$ cat config.mk
export PLATFORM = asap7
export DESIGN_NAME = usb_tx_packet_encoder
export DESIGN_NICKNAME = d
export VERILOG_FILES = /design/src/rtl/usb_tx_packet_encoder.sv
export SDC_FILE = /design/constraint.sdc
export NUM_CORES = 1
export LEC_CHECK = 0
export ABC_CLOCK_PERIOD_IN_PS = 339
export BUFFER_PORTS_ARGS = -buffer_cell BUFx2_ASAP7_75t_R
export CORE_MARGIN = 1
export CORE_UTILIZATION = 45
export CORNER = BC
export CTS_BUF_LIST = BUFx8_ASAP7_75t_R
export DETAILED_ROUTE_END_ITERATION = 6
export PLACE_DENSITY_LB_ADDON = 0.15
export SYNTH_ARGS = -nofsm -noshare
export SYNTH_HDL_FRONTEND = slang
export SYNTH_SLANG_ARGS = --single-unit
$ cat constraint.sdc
# times in ps, capacitances in fF
create_clock -name clock -period 339 [get_ports clock]
set_input_delay 67.8 -clock clock [delete_from_list [all_inputs] [get_ports clock]]
set_output_delay 67.8 -clock clock [all_outputs]
set_load 5 [all_outputs]
$ cat src/rtl/usb_tx_packet_encoder.sv
// USB low-level packet transmitter for token, data and handshake packets.
// Serialises one bit per clock with bit stuffing, NRZI coding and EOP.
module usb_tx_packet_encoder #(
   parameter int MAX_BYTES      = 8,
   parameter int EOP_SE0_CYCLES = 2
) (
   input  logic                           clock,
   input  logic                           reset_n,
   input  logic                           start,
   input  logic [1:0]                     pkt_class,
   input  logic [3:0]                     pid,
   input  logic [6:0]                     addr,
   input  logic [3:0]                     endp,
   input  logic [8*MAX_BYTES-1:0]         payload,
   input  logic [$clog2(MAX_BYTES+1)-1:0] payload_len,
   output logic                           busy,
   output logic                           done,
   output logic                           bus_en,
   output logic                           dp,
   output logic                           dm
);
   localparam int NB = 8 * MAX_BYTES;
   localparam int LW = $clog2(MAX_BYTES + 1);
   localparam int CW = $clog2(NB + 16 + EOP_SE0_CYCLES + 1);

   typedef enum logic [3:0] {
      S_IDLE, S_SYNC, S_PID, S_TOKEN, S_CRC5,
      S_DATA, S_CRC16, S_SE0, S_EOPJ, S_DONE
   } state_t;

   state_t        state_q, state_d;
   logic [CW-1:0] cnt_q, cnt_d;
   logic [CW-1:0] nbits_q, nbits_d;
   logic [2:0]    run_q, run_d;
   logic          lvl_q, lvl_d;
   logic [15:0]   crc_q, crc_d;
   logic [1:0]    cls_q, cls_d;
   logic [7:0]    pidb_q, pidb_d;
   logic [10:0]   tok_q, tok_d;
   logic [NB-1:0] pay_q, pay_d;

   logic [LW-1:0] len_c;
   logic          bitst;
   logic          stuff;
   logic          tx_bit;
   logic          lvl_out;
   logic [4:0]    crc5_nx;
   logic [15:0]   crc16_nx;

   // Pick the current field bit, decide on a stuffed zero, NRZI level, CRC step
   always_comb begin
      bitst  = 1'b0;
      tx_bit = 1'b0;
      unique case (state_q)
         S_SYNC:  begin bitst = 1'b1; tx_bit = (cnt_q == CW'(7)); end
         S_PID:   begin bitst = 1'b1; tx_bit = pidb_q[0]; end
         S_TOKEN: begin bitst = 1'b1; tx_bit = tok_q[0]; end
         S_CRC5:  begin bitst = 1'b1; tx_bit = ~crc_q[4]; end
         S_DATA:  begin bitst = 1'b1; tx_bit = pay_q[0]; end
         S_CRC16: begin bitst = 1'b1; tx_bit = ~crc_q[15]; end
         default: ;
      endcase
      // a pending stuff can still be owed when entering SE0
      stuff = (run_q == 3'd6) && (bitst || state_q == S_SE0);
      if (stuff) tx_bit = 1'b0;
      lvl_out  = tx_bit ? lvl_q : ~lvl_q;
      crc5_nx  = {crc_q[3:0], 1'b0} ^ ((tx_bit ^ crc_q[4]) ? 5'h05 : 5'h00);
      crc16_nx = {crc_q[14:0], 1'b0} ^ ((tx_bit ^ crc_q[15]) ? 16'h8005 : 16'h0000);
   end

   // Next-state and datapath update; counters stall on stuffed bits
   always_comb begin
      state_d = state_q;
      cnt_d   = cnt_q;
      nbits_d = nbits_q;
      run_d   = run_q;
      lvl_d   = lvl_q;
      crc_d   = crc_q;
      cls_d   = cls_q;
      pidb_d  = pidb_q;
      tok_d   = tok_q;
      pay_d   = pay_q;
      len_c   = (payload_len > LW'(MAX_BYTES)) ? LW'(MAX_BYTES) : payload_len;
      if (stuff) begin
         run_d = 3'd0;
         lvl_d = lvl_out;
      end else if (bitst) begin
         run_d = tx_bit ? run_q + 3'd1 : 3'd0;
         lvl_d = lvl_out;
         cnt_d = cnt_q + CW'(1);
      end
      case (state_q)
         S_IDLE: begin
            if (start) begin
               state_d = S_SYNC;
               cnt_d   = '0;
               run_d   = '0;
               lvl_d   = 1'b1;
               crc_d   = 16'hFFFF;
               cls_d   = pkt_class;
               pidb_d  = {~pid, pid};
               tok_d   = {endp, addr};
               pay_d   = payload;
               nbits_d = CW'({len_c, 3'b000});
            end
         end
         S_SYNC: begin
            if (!stuff && cnt_q == CW'(7)) begin
               state_d = S_PID;
               cnt_d   = '0;
            end
         end
         S_PID: begin
            if (!stuff) begin
               pidb_d = pidb_q >> 1;
               if (cnt_q == CW'(7)) begin
                  cnt_d = '0;
                  case (cls_q)
                     2'b00:   state_d = S_TOKEN;
                     2'b01:   state_d = (nbits_q == '0) ? S_CRC16 : S_DATA;
                     default: state_d = S_SE0;
                  endcase
               end
            end
         end
         S_TOKEN: begin
            if (!stuff) begin
               tok_d = tok_q >> 1;
               crc_d = {crc_q[15:5], crc5_nx};
               if (cnt_q == CW'(10)) begin
                  state_d = S_CRC5;
                  cnt_d   = '0;
               end
            end
         end
         S_CRC5: begin
            if (!stuff) begin
               crc_d = crc_q << 1;
               if (cnt_q == CW'(4)) begin
                  state_d = S_SE0;
                  cnt_d   = '0;
               end
            end
         end
         S_DATA: begin
            if (!stuff) begin
               pay_d = pay_q >> 1;
               crc_d = crc16_nx;
               if (cnt_q == nbits_q - CW'(1)) begin
                  state_d = S_CRC16;
                  cnt_d   = '0;
               end
            end
         end
         S_CRC16: begin
            if (!stuff) begin
               crc_d = crc_q << 1;
               if (cnt_q == CW'(15)) begin
                  state_d = S_SE0;
                  cnt_d   = '0;
               end
            end
         end
         S_SE0: begin
            if (!stuff) begin
               cnt_d = cnt_q + CW'(1);
               if (cnt_q == CW'(EOP_SE0_CYCLES - 1)) begin
                  state_d = S_EOPJ;
                  cnt_d   = '0;
               end
            end
         end
         S_EOPJ:  state_d = S_DONE;
         S_DONE:  state_d = S_IDLE;
         default: state_d = S_IDLE;
      endcase
   end

   // Line drive: NRZI bits, SE0, trailing J, idle J when released
   always_comb begin
      busy   = 1'b0;
      done   = 1'b0;
      bus_en = 1'b0;
      dp     = 1'b1;
      dm     = 1'b0;
      case (state_q)
         S_IDLE: ;
         S_DONE: done = 1'b1;
         S_EOPJ: begin
            busy   = 1'b1;
            bus_en = 1'b1;
         end
         S_SE0: begin
            busy   = 1'b1;
            bus_en = 1'b1;
            dp     = stuff ? lvl_out : 1'b0;
            dm     = stuff ? ~lvl_out : 1'b0;
         end
         default: begin
            busy   = 1'b1;
            bus_en = 1'b1;
            dp     = lvl_out;
            dm     = ~lvl_out;
         end
      endcase
   end

   // State registers; reset releases the bus at once
   always_ff @(posedge clock or negedge reset_n) begin
      if (!reset_n) begin
         state_q <= S_IDLE;
         cnt_q   <= '0;
         nbits_q <= '0;
         run_q   <= '0;
         lvl_q   <= 1'b1;
         crc_q   <= 16'hFFFF;
         cls_q   <= '0;
         pidb_q  <= '0;
         tok_q   <= '0;
         pay_q   <= '0;
      end else begin
         state_q <= state_d;
         cnt_q   <= cnt_d;
         nbits_q <= nbits_d;
         run_q   <= run_d;
         lvl_q   <= lvl_d;
         crc_q   <= crc_d;
         cls_q   <= cls_d;
         pidb_q  <= pidb_d;
         tok_q   <= tok_d;
         pay_q   <= pay_d;
      end
   end

endmodule

==> results of run 1 <==
[placed cells by master, fill, tap and decap left out, types with 6 or more instances in the layout]
cell type and n:
AND2x2 12, AND3x1 34, AND4x1 9, AO21x1 33, AO32x1 6, AOI21x1 90
BUFx2 89, BUFx3 33, BUFx6f 8, BUFx8 18, DFFASRHQNx1 120, INVx1 33
INVx3 6, NAND2x1 95, NOR2x1 11, OA211x2 94, OA21x2 25, OAI21x1 12
OR3x1 19, TIEHIx1 120
[cell type report]
class                   instances  area [sq um]  share of cell area, %
tie cells                     120          5.25                   4.29
repair buffers                130          10.5                   8.61
inverters                      36          1.65                   1.35
flip-flops and latches        120          45.5                   37.2
well taps                     110          3.21                   2.62
clock buffers                  18          3.15                   2.57
multi-input cells             491          51.7                   42.2
clock inverters                14          1.41                   1.16
[worst max-delay path by stage]
stage                    start  end  slack (ps)  cells past startpoint
floorplan           state_q[2]   dm          35                     10
global placement    state_q[0]   dm          37                      9
detailed placement  state_q[0]   dm          35                      9
CTS                 state_q[2]   dp        -0.1                      9
global route        state_q[2]   dp          -8                      9
finish              state_q[2]   dp           1                      9
[synth_stat cells (all sizes together)]
master     instances  area, sq um
AO32               6        0.700
TIEHI              1       0.0437
OR5                2        0.233
OA21              25         2.55
NAND2             96         8.46
AND3              36         3.18
AND4               9        0.919
NOR2              12         1.11
NAND3              1        0.160
OR4                6        0.627
OAI21             12         1.40
DFFASRHQN        120         45.5
AO21              36         3.19
BUF               55         4.68
AOI22              2        0.292
NOR3               4        0.642
OR2                6        0.554
AO221              3        0.437
XOR2               4        0.656
OA211             94         11.0
AOI211             2        0.350
AND2              16         1.49
INV               36         1.63
XNOR2              3        0.496
AOI21             90         10.5
OR3               25         2.33
OA222              1        0.175
[registers in the layout (all words and copies together) (netlist names), 2 cells and up]
signal   cells
cls_q        2
cnt_q        7
crc_q       16
nbits_q      4
pay_q       64
pidb_q       8
run_q        3
state_q      4
tok_q       11
[routing by layer]
layer	global-route usage [%]	wire length [um]
M7	0	0
M6	0	0
M5	2.37	62
M4	2.23	187
M3	16.9	1040
M2	21.1	820
[through the flow]
stage                     worst slack (ps)  TNS (ps)  std cells  utilization [%]  cell area, sq um
final                                 1.06         0       1039             54.5               122
after global routing                 -7.84     -14.5       1039             54.5               122
after CTS                           -0.137    -0.137       1033             54.3               122
after detailed placement              34.7         0        992             51.7               116
after global placement                37.0         0        992             51.7               116
after floorplan                       34.6         0        822                -               108
[cells by family (layout without fill, tap and decap cells)]
group                     Yosys count  count (layout)  share of synthesized area, %
DFF                               120             120                          44.1
AOI/OAI and AO/OA                 271             271                          29.6
buffers and inverters              91             198                          6.11
xor gates and xnor gates            7               7                          1.12
other                               1             120                        0.0424
and+or+nand+nor                   213             213                          19.1
[worst max-delay path, cell delays in order, from the launching register on]
cell         delay [ps]
DFFASRHQNx1          58
AND2x4               22
AND3x4               20
AND2x4               14
OR4x1                26
AND2x2               18
XNOR2x1              16
AO32x1               24
INVx1                 6
BUFx3                16
[power by group through the flow]
stage / registers (mW) / clock network (mW) / logic (mW)
after CTS: 1.13 / 0.511 / 1.85
final: 1.13 / 0.503 / 1.87
after detailed placement: 1.15 / 0 / 1.80
after floorplan: 1.12 / 0 / 1.64
after global routing: 1.15 / 0.530 / 1.95
after global placement: 1.15 / 0 / 1.78
[what timing repair did]
action,4_1_cts,5_1_grt
setup buffers,9,6
gates resized for setup,9,0
endpoints found under the setup margin,2,2
cloned,0,0
pin swaps,1,1
endpoints found under the hold margin,0,0
==> impl_metrics.ini, run 1 <==
[setup_path]
reg2reg_slack_ps = 37
startpoint_type = register
worst-endpoint-arrival_ps = 270
r2r-end = pay_q[8]
crit_required_ps = 271
rr_startpoint = state_q[1]
path_max_fanout = 5
reg2regPathDepth = 6
endpoint_kind = primary output
critical_path_class = reg -> out

[power]
pwr-share-seq_pct = 32.4
p_comb_share_pct = 53.3
clkPwrFrac_pct = 14.3
p_leak_nw = 65.8
switching_share_pct = 40.9
powerDensity_nw_per_um2 = 28700
p_int_mw = 2.07
total_power_mw = 3.51
ir_drop_mv = 7.78
power_switching_mw = 1.44

[synthesis]
syn-mean-instance-area_sq_um = 0.147
yosysWarningCount = 1
synth_cell_types = 42
synth_seq_cells = 120
syn_inst = 703
synth-seq-area-share_pct = 44.1
syn_area_sq_um = 103

[clock_tree]
clockBufferDepth = 2
h-tree-depth = 4
root_buffer = BUFx8
cts_tree = done
clk_pin_slew_ps = 12
cts_sinks = 120
clock_latency_ps = 49
cts_hold_buf = 0
numCtsBuffers = 17

[timing]
relSlewSlack_pct = 40.2
maxSlewViolCount = 0
tightest_slew_ps = 191
fin_skew_ps = 6.00
holdWs_ps = 31.3
final_hold_viol_count = 0
setup_viol = 0
min_period_ps = 338
min_period_over_period_pct = 99.7
fmax_ghz = 2.96
rsz0062_at_grt = true

[detailed_routing]
final_antenna_net_count = 0
dr.pass1.iters = 4
vias_per_cell = 7.39
routedWlPerCell_um = 2.03
num_vias = 7683
drtIter0Drc = 230
drc_errors = 0
wirelength_um = 2110

[global_routing]
grt_pass1_wl_um = 3450
grt_max_degree = 101
grt_pass1_vias = 7050
gr-total-overflow = 0
grt_use_total_pct = 8.69

[placement]
gp_congestion = 0.566
dp_hpwl_um = 1500
portBuffers = 92

[worst_hold_path]
min_from = pkt_class[0]
hold_class = in -> reg
hold_path_depth = 2
hold_end = cls_q[0]

[final_layout]
drive_above_1_share_pct = 35.2
antennaDiodeCount = 0
nets = 1004
syn_to_final_growth_pct = 18.5
fillers = 1175

[outcome]
status = finished clean

[die]
io_pins = 93
dieArea_sq_um = 294
die_x_um = 17.1
start_util_pct = 46.0
core-area_sq_um = 225
die_height_um = 17.1
placement_rows = 55

[run]
drv_cap = 0
Note: power is estimated with default switching activity, not from simulation.
==> run 2: changes to the inputs <==
--- a/config.mk
+++ b/config.mk
@@ -5,7 +5,7 @@
 export SDC_FILE = /design/constraint.sdc
 export NUM_CORES = 1
 export LEC_CHECK = 0
-export ABC_CLOCK_PERIOD_IN_PS = 339
+export ABC_CLOCK_PERIOD_IN_PS = 340
 export BUFFER_PORTS_ARGS = -buffer_cell BUFx2_ASAP7_75t_R
 export CORE_MARGIN = 1
 export CORE_UTILIZATION = 45
==> constraint.sdc (replaced) <==
# times in ps, capacitances in fF
create_clock -name clock -period 340 [get_ports clock]
set_input_delay 68 -clock clock [delete_from_list [all_inputs] [get_ports clock]]
set_output_delay 68 -clock clock [all_outputs]
set_load 5 [all_outputs]
==> run 2 against run 1 <==
Compared with the run above:
- routed wire length grew 0.81%
- non-clock buffer count increased by 8
- utilization increased by 0.15 points
- final cell count rose by 0.67%
- die area did not move
==> impl_metrics.ini, run 2 (synthesized netlist as in run 1, its figures left out) <==
[detailed_routing]
drtIter0Drc = 291
num_vias = 7673
drc_errors = 0
routedWlPerCell_um = 2.03
final_antenna_net_count = 0
wirelength_um = 2130
dr.pass1.iters = 4
vias_per_cell = 7.34

[final_layout]
final_cell_mix = 120 x DFFASRHQNx1, 120 x TIEHIx1, 95 x NAND2x1
nets = 1012
stdcell_area_sq_um = 123
top_register = pay_q
drive_above_1_share_pct = 35.7
antennaDiodeCount = 0
multiInputGateArea_sq_um = 51.7
syn_to_final_growth_pct = 18.9
largest_reg_flops = 64
top_regs = pay_q x64, crc_q x16, tok_q x11
seqCellArea_sq_um = 45.5
utilization_pct = 54.7
fillers = 1187

[run]
drv_cap = 0

[setup_path]
critical_path_class = reg -> out
endpoint_kind = primary output
cp_cell_sequence = BUFx6f, INVx2, AND3x4, AND2x2, OR4x1, AND2x2, XNOR2x1, AO32x1, INVx1, BUFx3
slowest_stage = DFFASRHQNx1
reg2reg_slack_ps = 47
cpPeakStageDelay_ps = 43
startpoint_type = register
worst-endpoint-arrival_ps = 265
path_max_fanout = 6
cp_common_cell = AND2x2
crit_family = simple AND/OR/NAND/NOR gates
critPathBufInv = 4
crit_required_ps = 272

[placement]
gp_congestion = 0.565
dp_hpwl_um = 1500
placedInstanceArea_sq_um = 116
portBuffers = 92

[worst_hold_path]
hold_class = in -> reg

[global_routing]
grt_max_degree = 100
grt_pass1_vias = 6931
grt_pass1_wl_um = 3420
gr-total-overflow = 0
grt_use_total_pct = 8.68

[timing]
fmax_ghz = 3.00
maxSlewViolCount = 0
fin_skew_ps = 3.39
relSlewSlack_pct = 49.0
setup_viol = 0
min_period_ps = 333
final_hold_viol_count = 0
min_period_over_period_pct = 98.0
tightest_slew_ps = 163

[clock_tree]
root_buffer = BUFx8
numCtsBuffers = 17
clockBufferDepth = 2
clk_pin_slew_ps = 11
cts_tree = done
h-tree-depth = 4
cts_sinks = 120
clock_latency_ps = 47

[die]
die_height_um = 17.1
core-area_sq_um = 225
io_pins = 93
dieArea_sq_um = 294
die_x_um = 17.1
start_util_pct = 46.0
placement_rows = 55

[power]
p_leak_nw = 66.0
powerDensity_nw_per_um2 = 28600
total_power_mw = 3.51
ir_drop_mv = 7.27

[outcome]
status = finished clean
==> run 2: through the flow <==
stage          TNS, ps  setup WS, ps  hold slack, ps  cells
2_1_floorplan        0          35.4            36.9    822
3_3_place_gp         0          38.0            37.9    992
3_5_place_dp         0          35.2            38.4    992
4_1_cts              0          1.57            31.1   1035
5_1_grt          -2.15         -2.15            30.9   1046
6_report             0          6.85            33.4   1046
==> run 2: power by group <==
group | internal (mW) | total [mW] | leakage [nW] | switching [mW]
Sequential | 0.928 | 1.12 | 14.4 | 0.196
Clock | 0.257 | 0.480 | 3.42 | 0.223
Combinational | 0.899 | 1.91 | 48.2 | 1.01
==> run 2: worst paths after layout <==
check	start	endpoint	cells after the start
min in group asynchronous	reset_n	pay_q[9]	1
max reg2reg	state_q[1]	cnt_q[5]	10
min	pkt_class[0]	cls_q[0]	2
max in group asynchronous	reset_n	pay_q[11]	2
max	state_q[0]	dp	10
min reg2reg	pay_q[33]	pay_q[33]	1
==> run 2: cell type report <==
class | instances | share of cell area, %
Tie cell | 120 | 4.28
Clock inverter | 13 | 0.808
Timing Repair Buffer | 138 | 9.16
Multi-Input combinational cell | 491 | 42.2
Inverter | 36 | 1.35
Sequential cell | 120 | 37.1
Clock buffer | 18 | 2.57
Tap cell | 110 | 2.61
==> run 2: timing repair <==
item / CTS / global route
setup buffers: 12 / 11
resized for setup: 6 / 3
setup endpoints to repair: 2 / 2
hold buffers: 0 / 0
pin swaps: 2 / 4
==> run 2: layer usage <==
| layer | vias up | global-route usage (%) | wire, um |
|---|---|---|---|
| M1 | 2838 | - | - |
| M7 | - | 0 | 0 |
| M2 | 4323 | 21.1 | 842 |
| M4 | 64 | 2.45 | 187 |
| M3 | 448 | 16.8 | 1040 |
| M6 | 0 | 0 | 0 |
| M5 | 0 | 2.37 | 56 |
==> run 2: worst reg2reg max path: stages, from the launching register on <==
cell	delay, ps
DFFASRHQNx1	53
BUFx3	25
AND3x4	22
OR5x1	35
BUFx3	28
NAND2x1	28
AO21x2	24
NOR2x1	12
AND2x2	19
OAI21x1	6
OA222x2	26
==> run 3: changes to the inputs <==
--- a/config.mk
+++ b/config.mk
@@ -8,10 +8,11 @@
 export ABC_CLOCK_PERIOD_IN_PS = 340
 export BUFFER_PORTS_ARGS = -buffer_cell BUFx2_ASAP7_75t_R
 export CORE_MARGIN = 1
-export CORE_UTILIZATION = 45
+export CORE_UTILIZATION = 55
 export CORNER = BC
 export CTS_BUF_LIST = BUFx8_ASAP7_75t_R
 export DETAILED_ROUTE_END_ITERATION = 6
+export MAX_ROUTING_LAYER = M5
 export PLACE_DENSITY_LB_ADDON = 0.15
 export SYNTH_ARGS = -nofsm -noshare
 export SYNTH_HDL_FRONTEND = slang
==> run 3 against run 2 <==
Compared with the run above:
- clock power is essentially flat
- routed wire length decreased by 2.3%
- clock skew is 1.3 ps higher
- critical endpoint is now dm
- largest cell class unchanged
==> impl_metrics.ini, run 3 (synthesized netlist as in run 1, its figures left out) <==
[detailed_routing]
routedWlPerCell_um = 2.01
wl_m2_um = 765
final_antenna_net_count = 0
drtIter0Drc = 221
wirelength_um = 2080
dr_wl_m3_um = 1030
drc_errors = 0
dr.pass1.iters = 4
vias_per_cell = 7.41
wl_m4_um = 207
num_vias = 7656

[power]
p_leak_nw = 65.2
powerDensity_nw_per_um2 = 28700
ir_drop_mv = 6.54
total_power_mw = 3.49

[die]
die_height_um = 15.7
die_x_um = 15.7
start_util_pct = 56.0
placement_rows = 50
io_pins = 93
dieArea_sq_um = 247
core-area_sq_um = 184

[global_routing]
grt_max_degree = 99
grt_pass1_vias = 7040
grt_pass1_wl_um = 3380
gr-total-overflow = 0
grt_use_total_pct = 13.6

[setup_path]
cp_cell_sequence = AND2x4, AND3x4, AND2x4, OR4x1, AND2x2, XNOR2x1, AND3x1, AO21x1, BUFx3
endpoint_kind = primary output
path_max_fanout = 4
crit_required_ps = 272
rr_startpoint = state_q[2]
cp_common_cell = AND2x4
worst-endpoint-arrival_ps = 271
critical_path_class = reg -> out
r2r-end = pay_q[9]
startpoint_type = register
cpPeakStageDelay_ps = 54
reg2reg_slack_ps = 30
reg2regPathDepth = 6
slowest_stage = DFFASRHQNx1

[final_layout]
utilization_pct = 66.0
multiInputGateArea_sq_um = 51.7
fillers = 966
top_register = pay_q
syn_to_final_growth_pct = 18.0
largest_reg_flops = 64
drive_above_1_share_pct = 35.4
top_regs = pay_q x64, crc_q x16, tok_q x11
final_cell_mix = 120 x DFFASRHQNx1, 120 x TIEHIx1, 95 x NAND2x1
antennaDiodeCount = 0
nets = 1008
seqCellArea_sq_um = 45.5
fin_cells = 1033

[timing]
setup_viol = 0
fin_skew_ps = 4.65
fin_ws_ps = 1.12
relSlewSlack_pct = 31.2
holdWs_ps = 34.9
fmax_ghz = 2.95
tightest_slew_ps = 220
maxSlewViolCount = 0
min_period_ps = 339
rsz0062_at_grt = true
final_hold_viol_count = 0
min_period_over_period_pct = 99.7

[placement]
pre_cts_ws_ps = 35.6
dp_hpwl_um = 1480
dp_cells = 983
portBuffers = 92
gp_congestion = 0.667

[clock_tree]
clock_latency_ps = 49
cts_tree = done
numCtsBuffers = 17
cts_hold_buf = 0
root_buffer = BUFx8
clk_pin_slew_ps = 12
cts_sinks = 120
clockBufferDepth = 2
h-tree-depth = 4

[outcome]
status = finished clean

[worst_hold_path]
hold_end = cls_q[0]
hold_class = in -> reg
hold_path_depth = 2
min_from = pkt_class[0]

[run]
drv_cap = 0
[run 3: cell types whose count changed in the layout (fill, tap and decap cells not counted), sizes merged]
cell / change
INV: +1
BUF: -4
[run 3: worst max-delay path by stage]
stage          startpoint  endpoint
2_1_floorplan  state_q[2]        dm
3_3_place_gp   state_q[1]        dp
3_5_place_dp   state_q[1]        dp
4_1_cts        state_q[1]        dp
5_1_grt        state_q[2]        dm
6_report       state_q[2]        dm
[run 3: per-layer routing]
metal / part of all wire (%) / global-route usage, % / up-vias
M1: - / - / 2832
M2: 37 / 25.0 / 4221
M3: 50 / 20.4 / 522
M4: 10 / 2.36 / 81
M5: 3.6 / 3.32 / 0
M6: 0 / - / 0
M7: 0 / - / -
[run 3: what timing repair did]
action,in CTS,in global routing
setup buffers,10,8
pin swaps,0,3
resized for setup,2,5
cloned,0,0
setup endpoints to repair,2,2
[run 3: cell type report]
cell class	count	area share [%]
well taps	100	2.39
clock inverters	14	0.826
clock buffers	18	2.59
tie cells	120	4.31
inverters	36	1.35
repair buffers	134	8.75
flip-flops and latches	120	37.3
multi-input cells	491	42.4
[run 3: through the flow]
| stage | setup TNS [ps] | area (sq um) |
|---|---|---|
| detailed placement | 0 | 116 |
| floorplan | 0 | 108 |
| finish | 0 | 122 |
| global route | -9.63 | 122 |
| CTS | -0.224 | 121 |
| global placement | 0 | 116 |
[run 3: worst max-delay path, delay by kind of cell, from the launching register on]
kind,cells,cell delay (ps)
flops,1,54
simple gates,6,120
compound gates,1,15
xor+xnor,1,16
buf+inv,1,17
[run 3: power by group]
part           switching (mW)  internal, mW
clock network           0.224         0.257
logic                   0.998         0.883
registers               0.203         0.927
